--- config.mk ---
export PLATFORM = ihp-sg13g2
export DESIGN_NAME = fifo_reader
export DESIGN_NICKNAME = d
export VERILOG_FILES = /design/src/rtl/fifo_reader.sv
export SDC_FILE = /design/constraint.sdc
export NUM_CORES = 1
export LEC_CHECK = 0
export ABC_AREA = 1
export BUFFER_PORTS_ARGS = -buffer_cell sg13g2_buf_2
export CORE_MARGIN = 20
export CORE_UTILIZATION = 55
export DETAILED_ROUTE_END_ITERATION = 10
export GPL_TIMING_DRIVEN = 0
export PLACE_DENSITY = 0.82
export SYNTH_ARGS = -nofsm -noshare
export SYNTH_HDL_FRONTEND = slang
export SYNTH_SLANG_ARGS = --single-unit
--- constraint.sdc ---
create_clock -name clk -period 4.35 [get_ports clk]
set_input_delay 1.305 -clock clk [delete_from_list [all_inputs] [get_ports clk]]
set_output_delay 1.305 -clock clk [all_outputs]
set_load 0.02 [all_outputs]
--- src/rtl/fifo_reader.sv ---
// fifo_reader: read-side master for the FIFO. It issues rd_en, absorbs the
// FIFO's one-cycle read latency in a 2-entry skid buffer, and presents the
// words as a valid/ready stream. It also supports a flush (drain-to-empty)
// command.
// Optional build macro: READER_PROTO_CHK_EN adds a sticky protocol error output `err`.
module fifo_reader #(
  parameter int unsigned FIFO_WIDTH    = 16,
  parameter int unsigned FIFO_DEPTH    = 8,
  parameter int unsigned max_fifo_addr = $clog2(FIFO_DEPTH),
  parameter int unsigned CNT_W         = 16
) (
  input  logic                     clk,
  input  logic                     rst,
  input  logic                     enable,
  input  logic                     flush,
  input  logic                     empty,
  input  logic [max_fifo_addr:0]   count,
  input  logic                     underflow,
  input  logic [FIFO_WIDTH-1:0]    data_out,
  output logic                     rd_en,
  output logic [FIFO_WIDTH-1:0]    m_data,
  output logic                     m_valid,
  input  logic                     m_ready,
  output logic                     busy,
  output logic                     drain_done,
  output logic [CNT_W-1:0]         words_read
`ifdef READER_PROTO_CHK_EN
  ,
  output logic                     err
`endif
);

  typedef enum logic [1:0] {IDLE, STREAM, STOP, DRAIN} state_t;

  state_t                  state, state_nxt;
  logic [FIFO_WIDTH-1:0]   skid [2];
  logic [1:0]              buf_cnt;
  logic                    rd_pend;
  logic                    pop;
  logic [1:0]              occ_after;
  logic                    tail;

  // Stream side is driven straight from the skid buffer registers.
  assign m_valid = (buf_cnt != 2'd0);
  assign m_data  = skid[0];
  assign pop     = m_valid && m_ready;
  assign busy    = (state != IDLE) || (buf_cnt != 2'd0) || rd_pend;

  // Occupancy after this edge excluding a new read; a read only fits below 2.
  assign occ_after = buf_cnt + 2'(rd_pend) - 2'(pop);
  assign tail      = 1'(buf_cnt - 2'(pop));
  assign rd_en     = ((state == STREAM) || (state == DRAIN)) && !empty &&
                     (occ_after < 2'd2);

  // Next-state logic and the drain completion pulse.
  always_comb begin
    state_nxt  = state;
    drain_done = 1'b0;
    case (state)
      IDLE: begin
        if (flush)       state_nxt = DRAIN;
        else if (enable) state_nxt = STREAM;
      end
      STREAM: begin
        if (flush)        state_nxt = DRAIN;
        else if (!enable) state_nxt = STOP;
      end
      STOP: begin
        if (!rd_pend) state_nxt = IDLE;
      end
      DRAIN: begin
        if (empty && !rd_pend &&
            ((buf_cnt == 2'd0) || ((buf_cnt == 2'd1) && pop))) begin
          state_nxt  = IDLE;
          drain_done = 1'b1;
        end
      end
      default: state_nxt = IDLE;
    endcase
  end

  // State register, skid buffer, in-flight read flag and delivered-word counter.
  always_ff @(posedge clk) begin
    if (rst) begin
      state      <= IDLE;
      buf_cnt    <= 2'd0;
      rd_pend    <= 1'b0;
      skid[0]    <= '0;
      skid[1]    <= '0;
      words_read <= '0;
    end else begin
      state   <= state_nxt;
      rd_pend <= rd_en;
      buf_cnt <= occ_after;
      if (pop) begin
        skid[0]    <= skid[1];
        words_read <= words_read + CNT_W'(1);
      end
      if (rd_pend) skid[tail] <= data_out;
    end
  end

`ifdef READER_PROTO_CHK_EN
  logic pend_empty;
  logic unused_count;

  assign unused_count = ^count;

  // Sticky error on FIFO underflow or on capturing a read issued against an empty FIFO.
  always_ff @(posedge clk) begin
    if (rst) begin
      pend_empty <= 1'b0;
      err        <= 1'b0;
    end else begin
      pend_empty <= rd_en && empty;
      if (underflow || (rd_pend && pend_empty)) err <= 1'b1;
    end
  end
`else
  logic unused_inputs;

  assign unused_inputs = ^{count, underflow};
`endif

endmodule

# Word-level counts from Yosys, hierarchy flattened
# Memories as Yosys holds them, arrays and structs flattened.
# Index checks and enable logic that the tools add are counted.
# word_totals
mem_bits_rw,32
word_cells,58
output_inout_bits,36
reg_bits,21
memories,1
# mem_list
memory,words,word_bits,read_ports,rd_ports_with_merged_regs,write_ports,line,source
skid,2,16,2,0,2,36,logic [FIFO_WIDTH-1:0] skid [2];
# op_classes
addsub,4
mux,21
n_reduce_logical,18
bitwise,1
eq_ne,8
magnitude_cmp,1
# ops
operator,count
16-bit 2-to-1 mux,2
"16-bit by 1-bit adder with 16-bit output, second input constant",1
16-bit OR reduction,1
1-bit 2-to-1 mux,12
2-bit 2-to-1 mux,6
2-bit case mux with 4 select lines,1
1-bit logical AND,6
"3-bit inequality test, second input constant",2
"2-bit by 1-bit equality test with 1-bit output, second input constant",2
"2-bit equality test, second input constant",2
2-bit zero test,2
1-bit logical OR,4
4-bit AND reduction,1
2-bit nonzero test,2
2-bit by 1-bit adder with 2-bit output,1
1-bit zero test,2
"2-bit less-than comparator, second input constant",1
"2-bit by 1-bit inequality test with 1-bit output, second input constant",1
"2-bit inequality test, second input constant",1
2-bit by 1-bit subtractor with 2-bit output,1
1-bit bitwise OR,1
1-bit subtractor,1

# Longest topological paths before layout
# Gate-level depths: netlist of run 1.
# logic_depth
ltp_word,7
ltp_mapped,10
ltp_nobuf,9

# Worst setup path after synthesis of run 1
# OpenSTA, ideal clock, no wires.
# synth_timing
path_type,input port to output port
start,input port m_ready
end,output port rd_en
path_slack_ns,0.992
stages,7
n_path_buf,0
arrival_time_ns,2.053
cell_sequence,inv_1 > nor2_2 > xnor2_1 > nor2_1 > xor2_1 > inv_1 > nor3_1
# synth_via
elab_chain_len,4
# synth_rtl
item,line,source
from (decl),23,"input logic m_ready,"
1-bit logical AND,46,assign pop = m_valid && m_ready;
2-bit by 1-bit subtractor with 2-bit output,50,assign occ_after = buf_cnt + 2'(rd_pend) - 2'(pop);
2-bit less-than comparator,53,(occ_after < 2'd2);
1-bit logical AND,52,assign rd_en = ((state == STREAM) || (state == DRAIN)) && !empty &&
to (decl),20,"output logic rd_en,"
# No other way between the ends.

# Worst setup path in the final report of run 1
# Ends and elaborated chain as after synthesis.

==> impl_metrics.toml, run 1 <==
[placement]
gp_congestion = 0.5206
dpl.hpwl_um = 6736
io_buffers = 56
placed_area_sq_mm = 0.005492

[timing]
hold_viol = 0
rsz0062_at_grt = "no"
finClkSkew_ps = 4.210
period_share = 0.8152
setup_viol = 0
tightest_slew_ps = 325.5
min_period_ps = 3546
drv_slew = 0
max_freq_mhz = 282.0
max_slew_margin = 0.8702
drv_fanout = 0
fin_tns_setup_ps = 0

[setup_path]
critPathRequiredTime_ps = 3040
cp-end-kind = "output pin"
path_max_fanout = 7
crit_start = "m_ready"
crit_type = "in -> out"
reg2reg_from = "buf_cnt[0]$_SDFF_PP0_"
crit_arrival_ps = 2240
worstSetupStartpointType = "input port"

[cts]
clkTransAtPathRegs_ps = 50
cts_setup_buffers = 0
cts-htree-levels = 3
clockRootBuffer = "buf_4"
clock_path_buffers = 2
clock_latency_ps = 230
cts.sinks = 53
ctsHoldBuffers = 0
cts-buffers-inserted = 9
ctsResizeCount = 0
cts_tree = "done"

[power_and_ir_drop]
powerDensity_mw_per_mm2 = 192.3
ir_worst_vdd_v = 0.001820
p_leak_nw = 159.5
power_mw = 1.084

[layout]
final_nets = 450
final_common_cell = "buf_2"
area_delta_synth_final_pct = 24.37
drive_above_1_share = 0.1816
diodes = 0
final_cell_mix = "58 x buf_2, 53 x dfrbpq_1, 53 x tiehi"
fin_area_sq_mm = 0.005639

[hold_path]
hp-class = "reg -> reg"
hp-start = "skid[0][9]$_DFFE_PP_"

[die]
taps = 0
rows = 23
die-area_sq_mm = 0.01711
coreArea_sq_mm = 0.007845
die_w_um = 130.8
ios = 63
die_y_um = 130.8
start_util = 0.5779

[route]
drt_wl_total_um = 8360
avgViaCountPerCell = 5.125
wl_per_cell_um = 19.72
drt_iter0_drc = 111
dr.pass1.iters = 4
ant_nets = 0
num_vias = 2173
drc_errors = 0

[grt]
grt_pass1_wl_um = 13640
first_global_vias = 2222
antenna_found_initial = 0
grtUsageTotal = 0.07056
grt_max_degree = 9
grt-ovfl-total = 0

[synth]
synthFlopType = "dfrbpq_1"
yosysUniqueCellTypes = 23
synth_area_sq_mm = 0.004534
synth.ff_latch_count = 53
yosysWarnings = 1
yosysSeqAreaShare = 0.5726
syn_inst = 294
syn-mean-instance-area_sq_um = 15.42

[outcome]
status = "complete, no violations"

[job]
cap_violations = 0
==> layer usage <==
| layer | global-route usage | wire length (um) | vias to the layer above |
|---|---|---|---|
| Metal1 | - | - | 1193 |
| Metal2 | 0.1802 | 4460 | 941 |
| Metal3 | 0.1108 | 3749 | 39 |
| Metal4 | 0 | 150 | 0 |
| Metal5 | 0 | 0 | - |
==> worst paths after layout <==
kind                                               to  slack [ps]  cells past startpoint
worst min register to register   skid[0][9]$_DFFE_PP_         290                      2
worst max-delay path                            rd_en         800                      9
worst max register to register  skid[0][10]$_DFFE_PP_        2480                     12
worst min-delay path             skid[0][9]$_DFFE_PP_         290                      2
==> through the flow <==
step                utilization  setup slack, ps  hold slack, ps  instances
finish                   0.7188            803.8           292.0        424
global route             0.7188            679.2           306.7        424
CTS                      0.7188            788.0           295.5        424
detailed placement       0.7000            790.4           280.9        412
global placement         0.6908            821.1           276.7        402
floorplan                     -            992.3           268.7        346
==> layout make-up <==
class,count,area (sq um)
tie,53,384.7
sequential,53,2596
multi-input combinational,189,1633
clock buffer,9,130.6
timing repair buffer,66,580.6
clock inverter,3,16.33
buffer,9,68.95
fill,406,2206
inverter,42,228.6
==> worst max-delay path, cell delays in order <==
cell	delay, ps
buf_2	50
inv_1	40
nor2_2	140
xnor2_1	110
nor2_1	110
xor2_1	160
inv_1	50
nor3_1	130
buf_2	140
==> power breakdown <==
part,internal [mW],switching [mW],total (mW)
Sequential,0.711,0.0176,0.729
Clock,0.0785,0.103,0.181
Combinational,0.0608,0.113,0.174
Total,0.850,0.234,1.08
==> state kept, by name, summed over array words and instances, names as in the netlist <==
name,count
words_read,16
skid,32
state,2
rd_pend,1
buf_cnt,2
==> cell usage after synthesis (3+ instances only) <==
master / instances / area share
a21oi_1: 21 / 0.042
and2_1: 3 / 0.0060
buf_1: 7 / 0.011
dfrbpq_1: 53 / 0.57
inv_1: 42 / 0.050
nand2_1: 41 / 0.066
nand3_1: 6 / 0.012
nand4_1: 4 / 0.0096
nor2_1: 41 / 0.066
nor2_2: 3 / 0.0072
nor3_1: 16 / 0.032
nor3_2: 3 / 0.011
o21ai_1: 38 / 0.076
==> kinds of logic after synthesis <==
logic type                synth area share
DFF                                 0.5726
AOI/OAI and AO/OA                   0.1180
xor gates and xnor gates          0.009604
buffers and inverters              0.06563
other                             0.001601
and+or+nand+nor                     0.2325
No activity file was read; power rests on OpenSTA's default activity.
==> run 2: changes to the inputs <==
==> config.mk (replaced) <==
export PLATFORM = ihp-sg13g2
export DESIGN_NAME = fifo_reader
export DESIGN_NICKNAME = d
export VERILOG_FILES = /design/src/rtl/fifo_reader.sv
export SDC_FILE = /design/constraint.sdc
export NUM_CORES = 1
export LEC_CHECK = 0
export ABC_AREA = 0
export BUFFER_PORTS_ARGS = -buffer_cell sg13g2_buf_2
export CORE_MARGIN = 20
export CORE_UTILIZATION = 50
export DETAILED_ROUTE_END_ITERATION = 10
export GPL_TIMING_DRIVEN = 0
export PLACE_DENSITY = 0.77
export SYNTH_ARGS = -nofsm -noshare
export SYNTH_HDL_FRONTEND = slang
export SYNTH_SLANG_ARGS = --single-unit
==> constraint.sdc (replaced) <==
create_clock -name clk -period 2.95 [get_ports clk]
set_input_delay 0.885 -clock clk [delete_from_list [all_inputs] [get_ports clk]]
set_output_delay 0.885 -clock clk [all_outputs]
set_load 0.02 [all_outputs]
==> impl_metrics.toml, run 2 <==
[grt]
globalRoutemetal4Util = 0
grt_max_degree = 9
antenna_found_initial = 0
grtUsageTotal = 0.07135
grtUsagemetal3 = 0.1071
grt-ovfl-total = 0
grt_pass1_wl_um = 15650
use_metal2 = 0.1886
grt_busiest_layer = "Metal2"
first_global_vias = 2400

[layout]
drive_above_1_share = 0.1928
final_common_cell = "buf_2"
diodes = 0
top_regs = "skid x32, words_read x16"
final_nets = 441
final_cell_mix = "63 x buf_2, 53 x dfrbpq_1, 53 x tiehi"
largest_reg_flops = 32
regMostFlops = "skid"
fin_area_sq_mm = 0.006169
area_delta_synth_final_pct = 23.41

[cts]
cts-buffers-inserted = 9
ctsHoldBuffers = 0
cts-htree-levels = 3
clockRootBuffer = "buf_4"
ctsResizeCount = 0
clock_latency_ps = 230
cts.sinks = 53
cts_setup_buffers = 0
clock_path_buffers = 2
clkTransAtPathRegs_ps = 50
cts_tree = "done"

[route]
ant_nets = 0
drt_iter0_drc = 143
wl_metal4_um = 202
num_vias = 2319
drt_wl_total_um = 10210
wl_per_cell_um = 24.59
drc_errors = 0
avgViaCountPerCell = 5.588
dr.pass1.iters = 4
wl_metal2_um = 5761
dr_wl_metal3_um = 4240

[setup_path]
worstSetupStartpointType = "input port"
critPathRequiredTime_ps = 2070
crit_arrival_ps = 1720
cp-end-kind = "output pin"
slowest_delay_ps = 160
reg2reg_from = "buf_cnt[0]$_SDFF_PP0_"
cp_cell_sequence = "buf_2 -> buf_1 -> buf_1 -> nor2b_1 -> a22oi_1 -> a21oi_1 -> buf_2"
critPathTopFamily = "buffers and inverters"
crit_type = "in -> out"
rr_endpoint = "skid[1][4]$_SDFFCE_PN0P_"
critPathBufInv = 4
path_max_fanout = 8
rrSetupSlack_ps = 1350
crit_slowest_cell = "buf_1"
reg2regPathDepth = 8

[die]
taps = 0
start_util = 0.5324
die_w_um = 140.0
rows = 25
die_y_um = 140.0
ios = 63
die-area_sq_mm = 0.01960
coreArea_sq_mm = 0.009390

[synth]
synthFlopType = "dfrbpq_1"
synth_mux_area_frac = 0.08711
synth-simple-area-share = 0.2054
synth_comb_area_leader = "simple AND/OR/NAND/NOR gates"
synth_top_area_cell = "dfrbpq_1"
yosysMostFrequentCell = "dfrbpq_1"
synth.ff_latch_count = 53
ys_top_cells_by_area = "dfrbpq_1 52%, mux2_1 8.7%, a221oi_1 5.2%"
syn_inst = 276
syn-mean-instance-area_sq_um = 18.11
synth_compound_area_frac = 0.1089
yosysWarnings = 1
synthTopCellsByCount = "53 x dfrbpq_1, 26 x nor2b_1, 24 x mux2_1, 24 x nand2_1"
synth_top_area_share = 0.5194
yosysSeqAreaShare = 0.5194
synth_area_sq_mm = 0.004999
yosys.area_share.xor_xnor = 0.03194
yosysUniqueCellTypes = 33

[timing]
tightest_slew_ps = 289.7
finClkSkew_ps = 3.158
hold_slack_ps = 337.5
setup_viol = 0
min_period_ps = 2604
hold_viol = 0
max_slew_margin = 0.8845
drv_fanout = 0
postLayoutSetupSlackWorst_ps = 346.2
rsz0062_at_grt = "no"
period_share = 0.8827
drv_slew = 0
max_freq_mhz = 384.0
fin_tns_setup_ps = 0

[placement]
io_buffers = 56
placed_area_sq_mm = 0.006022
gp_congestion = 0.5052
dpl.hpwl_um = 8157
dp_slack_ps = 341.0

[power_and_ir_drop]
ir_worst_vdd_v = 0.002599
p_leak_nw = 229.0
powerDensity_mw_per_mm2 = 222.3

[hold_path]
min_to = "words_read[7]$_SDFFE_PP0P_"
hp-start = "words_read[7]$_SDFFE_PP0P_"
hold_depth = 2
hp-class = "reg -> reg"

[job]
cap_violations = 0

[outcome]
status = "complete, no violations"
run 2: cell count changes after synthesis, moves of 8 or more:
cell,before,now
nor2_1,41,20
nand3_1,6,20
a221oi_1,0,18
xnor2_1,2,10
mux2_1,0,24
nand2_1,41,24
nor2b_1,2,26
a21o_1,0,16
nor3_1,16,3
a21oi_1,21,3
inv_1,42,9
o21ai_1,38,3
run 2: report_power, final:
| part | switching (mW) | internal [mW] |
|---|---|---|
| combinational | 0.0694 | 0.0414 |
| sequential | 0.00810 | 0.986 |
| clock | 0.150 | 0.116 |
| total | 0.228 | 1.14 |
run 2: worst max-delay path by stage:
stage,startpoint,to,slack [ps],cells past startpoint
after floorplan,m_ready,rd_en,710,4
after global placement,m_ready,rd_en,450,6
after detailed placement,m_ready,rd_en,340,7
after CTS,m_ready,rd_en,340,7
after global routing,m_ready,rd_en,240,7
final,m_ready,rd_en,350,7
run 2: cells by family after synthesis:
group / count (synthesis)
xor+xnor: 11
other cells: 1
compound gates: 42
simple gates: 115
buf+inv: 30
mux: 24
flops: 53
run 2: worst reg2reg max path, stage by stage (launching register included):
cell,delay (ps)
dfrbpq_1,280
nor2b_1,180
a21oi_2,50
buf_1,170
nor2b_1,90
buf_4,140
buf_4,110
buf_1,240
mux2_1,220
run 2: routing by layer:
metal	part of all wire	up-vias
Metal1	-	1234
Metal2	0.56	1034
Metal3	0.42	51
Metal4	0.020	0
Metal5	0	-
run 2: per-stage QoR:
stage          cells  utilization  power [mW]
4_1_cts          415       0.6570       1.380
6_report         415       0.6570       1.372
3_3_place_gp     384       0.6267       1.108
2_1_floorplan    328            -       1.070
5_1_grt          415       0.6570       1.416
3_5_place_dp     403       0.6414       1.117
run 2: area by class of cell:
type / instances / area (sq um)
Tie cell: 53 / 384.7
Fill cell: 476 / 3221
Clock buffer: 9 / 130.6
Multi-Input combinational cell: 192 / 2166
Buffer: 21 / 179.6
Sequential cell: 53 / 2596
Timing Repair Buffer: 75 / 645.9
Clock inverter: 3 / 16.33
Inverter: 9 / 48.99
==> run 3: changes to the inputs <==
--- a/config.mk
+++ b/config.mk
@@ -11,7 +11,7 @@
 export CORE_UTILIZATION = 50
 export DETAILED_ROUTE_END_ITERATION = 10
 export GPL_TIMING_DRIVEN = 0
-export PLACE_DENSITY = 0.77
+export PLACE_DENSITY = 0.89
 export SYNTH_ARGS = -nofsm -noshare
 export SYNTH_HDL_FRONTEND = slang
 export SYNTH_SLANG_ARGS = --single-unit
==> impl_metrics.toml, run 3 (synthesis results as in run 2) <==
[placement]
io_buffers = 56
gp_congestion = 0.5060
placed_area_sq_mm = 0.006022
dpl.hpwl_um = 8190

[route]
wl_per_cell_um = 25.26
wl_metal2_um = 5634
dr_wl_metal3_um = 4091
ant_nets = 0
drt_wl_total_um = 10480
dr.pass1.iters = 4
num_vias = 2378
avgViaCountPerCell = 5.730
drc_errors = 0
wl_metal4_um = 690
highest_layer = "Metal5"
drt_iter0_drc = 210

[grt]
grtUsageTotal = 0.07460
grt_pass1_wl_um = 16160
first_global_vias = 2405
antenna_found_initial = 0
grt-ovfl-total = 0
grt_max_degree = 9

[layout]
diodes = 0
fin_area_sq_mm = 0.006169
top_regs = "skid x32, words_read x16"
regMostFlops = "skid"
final_cell_mix = "63 x buf_2, 53 x dfrbpq_1, 53 x tiehi"
final_common_cell = "buf_2"
largest_reg_flops = 32
final_nets = 441
fin_util = 0.6570
drive_above_1_share = 0.1928
area_delta_synth_final_pct = 23.41

[timing]
rsz0062_at_grt = "no"
period_share = 0.8781
hold_viol = 0
max_slew_margin = 0.8833
min_period_ps = 2590
finClkSkew_ps = 3.339
drv_slew = 0
max_freq_mhz = 386.1
hold_slack_ps = 337.6
drv_fanout = 0
tightest_slew_ps = 292.7
fin_tns_setup_ps = 0
setup_viol = 0

[power_and_ir_drop]
powerDensity_mw_per_mm2 = 222.9
p_leak_nw = 225.9
ir_worst_vdd_v = 0.002745

[setup_path]
slowest_delay_ps = 190
crit_slowest_cell = "buf_1"
crit_type = "in -> out"
worstSetupStartpointType = "input port"
critPathRequiredTime_ps = 2070
cp_cell_sequence = "buf_2 -> buf_1 -> buf_1 -> nand2b_1 -> a22oi_1 -> a21oi_1 -> buf_2"
cp-end-kind = "output pin"
crit_arrival_ps = 1710
path_max_fanout = 8

[die]
taps = 0
start_util = 0.5324
die-area_sq_mm = 0.01960
rows = 25
ios = 63
die_y_um = 140.0
coreArea_sq_mm = 0.009390
die_w_um = 140.0

[cts]
clock_latency_ps = 230
clockRootBuffer = "buf_4"
ctsResizeCount = 0
cts.sinks = 53
cts-buffers-inserted = 9
ctsHoldBuffers = 0
cts_setup_buffers = 0
cts_tree = "done"
cts-htree-levels = 3
clkTransAtPathRegs_ps = 50
clock_path_buffers = 2

[job]
cap_violations = 0

[hold_path]
hp-class = "reg -> reg"

[outcome]
status = "complete, no violations"
run 3: layer usage:
metal / vias up / track usage
Metal3: 94 / 0.1026
Metal1: 1233 / -
Metal4: 4 / 0.002626
Metal5: - / 0
Metal2: 1047 / 0.2070
run 3: worst paths after layout:
kind,startpoint,endpoint,slack (ps),cells past startpoint
max reg2reg,buf_cnt[0]$_SDFF_PP0_,skid[1][12]$_SDFFCE_PN0P_,1330,8
max,m_ready,rd_en,360,7
min,words_read[7]$_SDFFE_PP0P_,words_read[7]$_SDFFE_PP0P_,340,2
min reg2reg,words_read[7]$_SDFFE_PP0P_,words_read[7]$_SDFFE_PP0P_,340,2
run 3: cell type report:
class | instances | area (sq um)
Buffer | 21 | 179.6
Tie cell | 53 | 384.7
Sequential cell | 53 | 2596
Timing Repair Buffer | 75 | 645.9
Clock buffer | 9 | 130.6
Clock inverter | 3 | 16.33
Fill cell | 492 | 3221
Inverter | 9 | 48.99
Multi-Input combinational cell | 192 | 2166
run 3: where the power goes:
group | switching [mW] | internal, mW | total (mW)
Sequential | 0.00843 | 0.986 | 0.995
Clock | 0.153 | 0.116 | 0.268
Combinational | 0.0706 | 0.0414 | 0.112
Total | 0.232 | 1.14 | 1.38
run 3: per-stage QoR:
step           setup slack [ps]  cells  power [mW]
3_3_place_gp              463.6    384       1.108
5_1_grt                   271.2    415       1.414
4_1_cts                   343.8    415       1.379
3_5_place_dp              350.2    403       1.119
6_report                  359.7    415       1.375
2_1_floorplan             707.5    328       1.070
run 3: critical path, delay by kind of cell:
family | cells | cell delay (ps)
AND/OR/NAND/NOR | 1 | 120
buffers and inverters | 4 | 490
AO/OA/AOI/OAI | 2 | 200
